`src/rtl/mem_access_arbiter_m.sv`:
```
// Shares one memory-controller port between instruction fetch and data access.
// Latency: 2 cycles request-to-done when mem_done is returned with mem_en; 1 cycle for misaligned.
// Backpressure: requests are level-held until done; one access in flight, the other waits in IDLE.
//
// Ports:
//   clk, reset           rising-edge clock, synchronous active-low reset
//   fetch_*              fetch unit: word-read request, done/data/err pulse back
//   data_*               data unit: byte/word read/write request, done/data/err pulse back
//   mem_*                memory controller access strobe, attributes, completion
//   grant_fetch/data     which requester currently owns the in-flight access
module mem_access_arbiter_m #(
  parameter int TIMEOUT = 16,
  parameter int ADDR_W  = 16,
  parameter int DATA_W  = 16
) (
  input  logic              clk,
  input  logic              reset,
  input  logic              fetch_req,
  input  logic [ADDR_W-1:0] fetch_addr,
  output logic              fetch_done,
  output logic [DATA_W-1:0] fetch_data,
  output logic              fetch_err,
  input  logic              data_req,
  input  logic              data_wr,
  input  logic              data_size,
  input  logic [ADDR_W-1:0] data_addr,
  input  logic [DATA_W-1:0] data_wr_data,
  output logic              data_done,
  output logic [DATA_W-1:0] data_rd_data,
  output logic              data_err,
  output logic              mem_en,
  output logic              mem_wr,
  output logic              mem_size,
  output logic [ADDR_W-1:0] mem_addr,
  output logic [DATA_W-1:0] mem_wr_data,
  input  logic              mem_done,
  input  logic [DATA_W-1:0] mem_data,
  input  logic              mem_err,
  output logic              grant_fetch,
  output logic              grant_data
);

  localparam logic [0:0] S_IDLE   = 1'b0;
  localparam logic [0:0] S_ACCESS = 1'b1;

  localparam int              CNT_W   = $clog2(TIMEOUT + 2);
  localparam bit              TO_EN   = (TIMEOUT != 0);
  // Counter value at which the final waiting cycle is sampled.
  localparam logic [CNT_W-1:0] TO_LAST = CNT_W'((TIMEOUT > 0) ? TIMEOUT - 1 : 0);

  logic [0:0]       state;
  logic             last_grant;   // 0 = fetch, 1 = data
  logic [CNT_W-1:0] cnt;

  logic sel_fetch;
  logic sel_data;
  logic misalign;
  logic timeout_hit;
  logic [DATA_W-1:0] rsp_data;
  logic              rsp_err;

  // Round-robin: on a tie the requester that was not granted last wins.
  assign sel_fetch = fetch_req && (!data_req || last_grant);
  assign sel_data  = data_req  && (!fetch_req || !last_grant);

  // Fetch is always a word access; data only checks alignment for words.
  assign misalign = sel_fetch ? fetch_addr[0] : (data_size && data_addr[0]);

  assign timeout_hit = TO_EN && !mem_done && (cnt == TO_LAST);

  // Completion payload: writes and timeouts return zero data.
  assign rsp_data = (mem_done && !mem_wr) ? mem_data : '0;
  assign rsp_err  = mem_done ? mem_err : 1'b1;

  always_ff @(posedge clk) begin
    if (!reset) begin
      state        <= S_IDLE;
      last_grant   <= 1'b1;
      cnt          <= '0;
      fetch_done   <= 1'b0;
      fetch_data   <= '0;
      fetch_err    <= 1'b0;
      data_done    <= 1'b0;
      data_rd_data <= '0;
      data_err     <= 1'b0;
      mem_en       <= 1'b0;
      mem_wr       <= 1'b0;
      mem_size     <= 1'b0;
      mem_addr     <= '0;
      mem_wr_data  <= '0;
      grant_fetch  <= 1'b0;
      grant_data   <= 1'b0;
    end else begin
      fetch_done <= 1'b0;
      fetch_err  <= 1'b0;
      data_done  <= 1'b0;
      data_err   <= 1'b0;
      case (state)
        S_IDLE: begin
          if (sel_fetch || sel_data) begin
            last_grant <= sel_data;
            if (misalign) begin
              // Rejected without touching memory; answer next cycle.
              if (sel_fetch) begin
                fetch_done <= 1'b1;
                fetch_err  <= 1'b1;
                fetch_data <= '0;
              end else begin
                data_done    <= 1'b1;
                data_err     <= 1'b1;
                data_rd_data <= '0;
              end
            end else begin
              mem_en      <= 1'b1;
              grant_fetch <= sel_fetch;
              grant_data  <= sel_data;
              mem_addr    <= sel_fetch ? fetch_addr : data_addr;
              mem_wr      <= sel_data && data_wr;
              mem_size    <= sel_fetch || data_size;
              mem_wr_data <= sel_fetch ? '0 : data_wr_data;
              cnt         <= '0;
              state       <= S_ACCESS;
            end
          end
        end
        S_ACCESS: begin
          if (mem_done || timeout_hit) begin
            mem_en      <= 1'b0;
            mem_wr      <= 1'b0;
            mem_size    <= 1'b0;
            grant_fetch <= 1'b0;
            grant_data  <= 1'b0;
            state       <= S_IDLE;
            if (grant_fetch) begin
              fetch_done <= 1'b1;
              fetch_err  <= rsp_err;
              fetch_data <= rsp_data;
            end else begin
              data_done    <= 1'b1;
              data_err     <= rsp_err;
              data_rd_data <= rsp_data;
            end
          end else begin
            cnt <= cnt + 1'b1;
          end
        end
        default: state <= S_IDLE;
      endcase
    end
  end

endmodule

```
`config.mk`:
```
export PLATFORM = ihp-sg13g2
export DESIGN_NAME = mem_access_arbiter_m
export DESIGN_NICKNAME = d
export VERILOG_FILES = /design/src/rtl/mem_access_arbiter_m.sv
export SDC_FILE = /design/constraint.sdc
export NUM_CORES = 1
export LEC_CHECK = 0
export BUFFER_PORTS_ARGS = -buffer_cell sg13g2_buf_1
export CAP_MARGIN = 25
export CORE_ASPECT_RATIO = 1.2
export CORE_MARGIN = 20
export CORE_UTILIZATION = 48
export CTS_BUF_LIST = sg13g2_buf_2 sg13g2_buf_4 sg13g2_buf_8
export DETAILED_ROUTE_END_ITERATION = 6
export PLACE_DENSITY = 0.78
export SLEW_MARGIN = 20
export SYNTH_ARGS = -nofsm -noshare
export SYNTH_HDL_FRONTEND = slang
export SYNTH_SLANG_ARGS = --single-unit
```
`constraint.sdc`:
```
create_clock -name clk -period 1.3 [get_ports clk]
set_clock_uncertainty 0.2 [all_clocks]
set_input_delay 0.26 -clock clk [delete_from_list [all_inputs] [get_ports clk]]
set_output_delay 0.26 -clock clk [all_outputs]
set_load 0.01 [all_outputs]
```
==> impl_metrics.csv, run 1 <==
group,metric,value,unit
status,outcome,"finished with violations",
status,violations,"fanout limit",
placed_design,numPortBuffers,144,
synth,synth_warnings,1,
global_routing,first_global_vias,4355,
finish,regArea,3920,sq um
timing,max_freq,787,MHz
timing,min_period,1270,ps
clock_tree,cts_tree,"built",
route,dr.first_iter.drc_count,326,
power_and_ir_drop,powerDensity,521,nW/um^2
synth,yosysSeqAreaShare,54.0,%
route,drtAntennaViolNets,0,
timing,hold_viol,0,
synth,ys_types,30,
worst_setup_path,cp-end-kind,"flip-flop",
floorplan,io-pin-count,145,
global_routing,grt_max_degree,17,
clock_tree,cts_root_buf,"buf_4",
route,wl_per_cell,25.9,microns
clock_tree,cts.sink_count,80,
worst_setup_path,timing.critical_path.required,1320,ps
floorplan,dieHeight,175,microns
placed_design,place_congestion,0.610,
route,first_pass_iters,4,
placed_design,dp_hpwl,14.2,mm
clock_tree,numCtsBuffers,17,
worst_setup_path,crit_arrival,1290,ps
global_routing,grt-ovfl-total,0,
synth,ys.flop_type,"dfrbpq_1",
global_routing,grt_pass1_wl,30.5,mm
floorplan,die_area,26600,sq um
worst_setup_path,critPathKind,"flip-flop to flip-flop",
route,drc,0,
route,route.metal3.wl,8.31,mm
finish,n_antenna_cell,0,
min_path,min_from,"reset",
power_and_ir_drop,vdd_drop_max,0.00975,V
timing,relSlewSlack,91.4,%
clock_tree,cts.clk_slew.worst_paths,30,ps
synth,yosys.area.top_type,"dfrbpq_1",
route,wl_metal4,1.77,mm
global_routing,track_usage,10.2,%
floorplan,core-area,14400,sq um
global_routing,antenna_found_initial,0,
synth,synthTopCellsByArea,"dfrbpq_1 (54%), nand3_1 (6.9%), nor3_1 (4.4%)",
synth,postSynthCellCount,409,
finish,fillCellCount,544,
finish,stdcell_count,788,
min_path,min_path_type,"primary input to flip-flop",
synth,syn_area_per_cell,17.8,sq um
synth,synth_most_common_cell,"dfrbpq_1",
floorplan,die_w,152,microns
floorplan,initial_core_util,50.5,%
route,drt-metal2-wl,10.3,mm
clock_tree,clk_latency,340,ps
synth,synth_top_area_share,54.0,%
route,wl,20.4,mm
finish,fin_area,11200,sq um
clock_tree,cts_buffer_depth,2,
finish,multi_input_area,2820,sq um
job,cap_violations,0,
timing,slew_violations,0,
worst_setup_path,path_max_fanout,8,
synth,synth_common_cells,"dfrbpq_1 (80), nand3_1 (55), nor3_1 (35)",
clock_tree,h-tree-depth,4,
route,dr_total_vias,4445,
timing,drv_fanout,1,
floorplan,nWellTaps,0,
placed_design,dp.cells,691,
timing,rsz0062_at_grt,"yes",
synth,syn-cell-area,7260,sq um
worst_setup_path,worst_setup_path_start_kind,"flip-flop",
floorplan,rows,34,
synth,ys_ff_latch,80,
finish,finalNetCount,862,
power_and_ir_drop,leakage,0.299,uW
route,vias_per_cell,5.64,
finish,area_growth,54.2,%
timing,tightest_slew,215,ps
finish,drive_gt1_share,10.3,%
worst_setup_path,crit_start,"cnt[3]",
worst_setup_path,reg2reg_from,"cnt[3]",
timing,setup_viol,0,
placed_design,placed_cell_area,9520,sq um
timing,fin_crit_sh,97.7,%
[worst paths after layout]
path | endpoint | slack, ps | depth (start not counted)
min | cnt[4] | 10 | 3
min reg2reg | fetch_data[6] | 90 | 2
max reg2reg | data_rd_data[9] | 30 | 7
max | data_rd_data[9] | 30 | 7
[power by group]
group          internal [uW]  switching [uW]
Sequential              3460            39.5
Combinational            413             370
Clock                    927             630
[metrics by stage]
stage / hold slack [ps] / setup WS (ps) / utilization, % / power [uW] / setup TNS, ps
6_report: 14.6 / 29.8 / 77.9 / 5840 / 0
5_1_grt: 4.25 / -27.9 / 77.9 / 6030 / -429
4_1_cts: 0.261 / 12.6 / 76.0 / 5780 / 0
3_5_place_dp: 87.0 / -176 / 66.2 / 4120 / -4340
3_3_place_gp: 83.0 / -66.9 / 66.2 / 4100 / -1420
2_1_floorplan: 93.9 / 27.9 / - / 3850 / 0
[state kept, by name, indices dropped and copies added (netlist names)]
| register | flops |
|---|---|
| fetch_done | 1 |
| grant_fetch | 1 |
| last_grant | 1 |
| mem_size | 1 |
| grant_data | 1 |
| mem_en | 1 |
| mem_wr_data | 16 |
| mem_addr | 16 |
| data_err | 1 |
| mem_wr | 1 |
| state | 1 |
| fetch_data | 16 |
| fetch_err | 1 |
| data_rd_data | 16 |
| cnt | 5 |
| data_done | 1 |
[critical path, stage by stage (launching register included)]
cell      delay [ps]
dfrbpq_1         190
nand4_1          110
buf_2            110
o21ai_1          110
a22oi_1           90
buf_4            120
buf_16            90
mux2_2           140
[layer usage]
| layer | GRT usage, % | vias up | share of wire [%] |
|---|---|---|---|
| Metal1 | - | 2203 | - |
| Metal3 | 14.9 | 231 | 41 |
| Metal5 | 0 | - | 0.078 |
| Metal4 | 1.42 | 2 | 8.7 |
| Metal2 | 26.0 | 2009 | 51 |
[kinds of logic after synthesis]
group / Yosys count / synth area share (%)
and+or+nand+nor: 176 / 23.5
AOI/OAI and AO/OA: 75 / 11.0
buffers and inverters: 61 / 7.30
muxes: 16 / 4.17
DFF: 80 / 54.0
other: 1 / 0.100
[cell usage in the layout, fill, tap and decap left out]
master and n:
a21oi_1 25, mux2_1 9, buf_4 12, nor4_2 1
buf_1 211, nor2b_1 5, nor2_1 6, nand4_1 4
nand3_1 55, and3_2 1, nor3_2 1, mux2_2 7
inv_1 23, dlygate4sd3_1 62, a21oi_2 1, a221oi_1 18
nand2_2 1, and4_1 3, nand3b_1 4, dfrbpq_1 78
o21ai_1 25, a22oi_1 1, a21o_1 5, dfrbpq_2 2
nand2b_1 2, and3_1 17, nand2_1 5, nor3_1 35
buf_16 2, nand2b_2 1, tiehi 80, and2_1 34
or3_2 1, buf_8 33, inv_2 1, buf_2 17
[repair_timing]
item,4_1_cts,5_1_grt
setup buffers,2,16
endpoints found under the hold margin,57,1
hold buffers,61,1
endpoints found under the setup margin,44,62
gates resized for setup,2,21
pin swaps,1,28
[cell type report]
type | instances | area share, %
flip-flops and latches | 80 | 35.0
repair buffers | 320 | 29.9
multi-input cells | 267 | 25.2
tie cells | 80 | 5.19
clock buffers | 17 | 3.50
inverters | 24 | 1.18
Power figures use the tool's default switching activity.
==> run 2: changes to the inputs <==
GPL_TIMING_DRIVEN = 0   (was not set)
==> impl_metrics.csv, run 2 (synthesis results as in run 1) <==
group,metric,value,unit
route,vias_per_cell,6.43,
clock_tree,cts.sink_count,80,
placed_design,numPortBuffers,143,
placed_design,place_congestion,0.599,
floorplan,initial_core_util,50.5,%
floorplan,die_area,26600,sq um
finish,regArea,3930,sq um
worst_setup_path,cp-end-kind,"flip-flop",
power_and_ir_drop,leakage,0.257,uW
timing,fin_crit_sh,116,%
min_path,min_path_type,"primary input to flip-flop",
timing,hold_slack,5.96,ps
clock_tree,cts.clk_slew.worst_paths,40,ps
timing,rsz0062_at_grt,"yes",
job,cap_violations,0,
power_and_ir_drop,netSwitchingPower,1260,uW
floorplan,rows,34,
worst_setup_path,worst_setup_path_start_kind,"flip-flop",
route,dr.first_iter.drc_count,464,
timing,drv_fanout,1,
clock_tree,numCtsBuffers,17,
route,drtAntennaViolNets,0,
power_and_ir_drop,pwr-share-clk,25.5,%
global_routing,track_usage,12.4,%
status,outcome,"finished with violations",
floorplan,die_w,152,microns
finish,multi_input_area,2950,sq um
clock_tree,clk_latency,350,ps
worst_setup_path,critPathKind,"flip-flop to flip-flop",
power_and_ir_drop,powerDensity,498,nW/um^2
global_routing,grt_max_degree,17,
power_and_ir_drop,swShare,19.9,%
finish,final_common_cell,"buf_1",
timing,max_freq,663,MHz
power_and_ir_drop,power_frac_seq,55.5,%
global_routing,grt-ovfl-total,0,
worst_setup_path,path_max_fanout,6,
worst_setup_path,reg2reg_depth,9,
finish,area_growth,74.6,%
floorplan,core-area,14400,sq um
power_and_ir_drop,cellInternalPower,5060,uW
clock_tree,cts_root_buf,"buf_4",
finish,fillCellCount,383,
global_routing,antenna_found_initial,0,
route,wl,29.0,mm
route,wl_per_cell,35.5,microns
floorplan,io-pin-count,145,
finish,layout_common_cells,"buf_1 (207), tiehi (80), dfrbpq_1 (72)",
route,drc,0,
clock_tree,cts_buffer_depth,2,
global_routing,grt_pass1_wl,36.1,mm
timing,slew_violations,0,
worst_setup_path,timing.critical_path.required,1320,ps
route,dr_total_vias,5262,
finish,n_antenna_cell,0,
timing,relSlewSlack,89.5,%
route,first_pass_iters,4,
min_path,min_path_cells,4,
timing,hold_viol,0,
floorplan,dieHeight,175,microns
clock_tree,cts_tree,"built",
power_and_ir_drop,share_comb_of_total_power,19.0,%
timing,setup_viol,76,
power_and_ir_drop,vdd_drop_max,0.00434,V
worst_setup_path,crit_arrival,1530,ps
finish,drive_gt1_share,17.6,%
timing,tightest_slew,263,ps
floorplan,nWellTaps,0,
clock_tree,h-tree-depth,4,
finish,final_util,88.2,%
timing,fin_ws,-209,ps
status,violations,"fanout limit, setup timing",
placed_design,dp_hpwl,15.2,mm
global_routing,first_global_vias,4613,
finish,finalNetCount,892,
timing,min_period,1510,ps
[run 2: cell count changes in the layout (fill, tap and decap cells not counted), moves of 4 or more]
cell	before	now
nor2_2	0	4
buf_8	33	45
a21oi_1	25	20
nor2_1	6	2
a21oi_2	1	6
buf_16	2	27
nor3_2	1	12
buf_1	211	207
buf_4	12	7
dfrbpq_2	2	8
nor3_1	35	24
dfrbpq_1	78	72
[run 2: worst paths after layout]
check / end / slack (ps) / from
max: mem_size / -210 / state
min: mem_addr[13] / 6 / fetch_addr[13]
max reg2reg: mem_size / -210 / state
min reg2reg: fetch_data[10] / 100 / fetch_data[10]
[run 2: area by class of cell]
type / count / area share [%]
flip-flops and latches: 80 / 31.0
repair buffers: 313 / 30.5
multi-input cells: 267 / 23.3
plain buffers: 37 / 6.37
tie cells: 80 / 4.58
clock buffers: 17 / 3.09
inverters: 24 / 1.13
[run 2: power groups by stage]
stage          Combinational (uW)  Clock (uW)  Sequential [uW]
2_1_floorplan                 310           0             3540
3_3_place_gp                  510           0             3520
3_5_place_dp                  556           0             3520
4_1_cts                       922        1580             3490
5_1_grt                      1250        1710             3500
6_report                     1200        1610             3500
[run 2: per-layer routing]
layer / vias to the layer above / routed length, microns / track usage [%] / part of all wire, %
Metal4: 7 / 4270 / 1.54 / 15
Metal1: 2268 / - / - / -
Metal3: 483 / 10500 / 16.3 / 36
Metal2: 2504 / 14200 / 34.3 / 49
Metal5: - / 47 / 0 / 0.16
[run 2: metrics by stage]
step	worst slack [ps]	power, uW	instance area (sq um)	instances	setup TNS [ps]
2_1_floorplan	27.9	3850	7830	488	0
5_1_grt	-272	6460	12700	818	-14110
3_5_place_dp	-670	4080	9120	665	-37740
6_report	-209	6320	12700	818	-10320
3_3_place_gp	-274	4030	8870	631	-15660
4_1_cts	-115	6000	11800	792	-4130
[run 2: critical path: stages, from the launching register on]
cell and delay [ps]:
dfrbpq_2 190, buf_8 80, buf_16 80, a21oi_2 80
nand3_1 100, buf_2 120, buf_8 100, buf_8 80
a221oi_1 230, a21o_1 130
[run 2: what timing repair did]
action | 4_1_cts | 5_1_grt
setup buffers | 50 | 35
setup endpoints to repair | 78 | 80
resized for setup | 125 | 68
pin swaps | 53 | 67
hold endpoints to repair | 56 | 0
hold buffers | 61 | 0
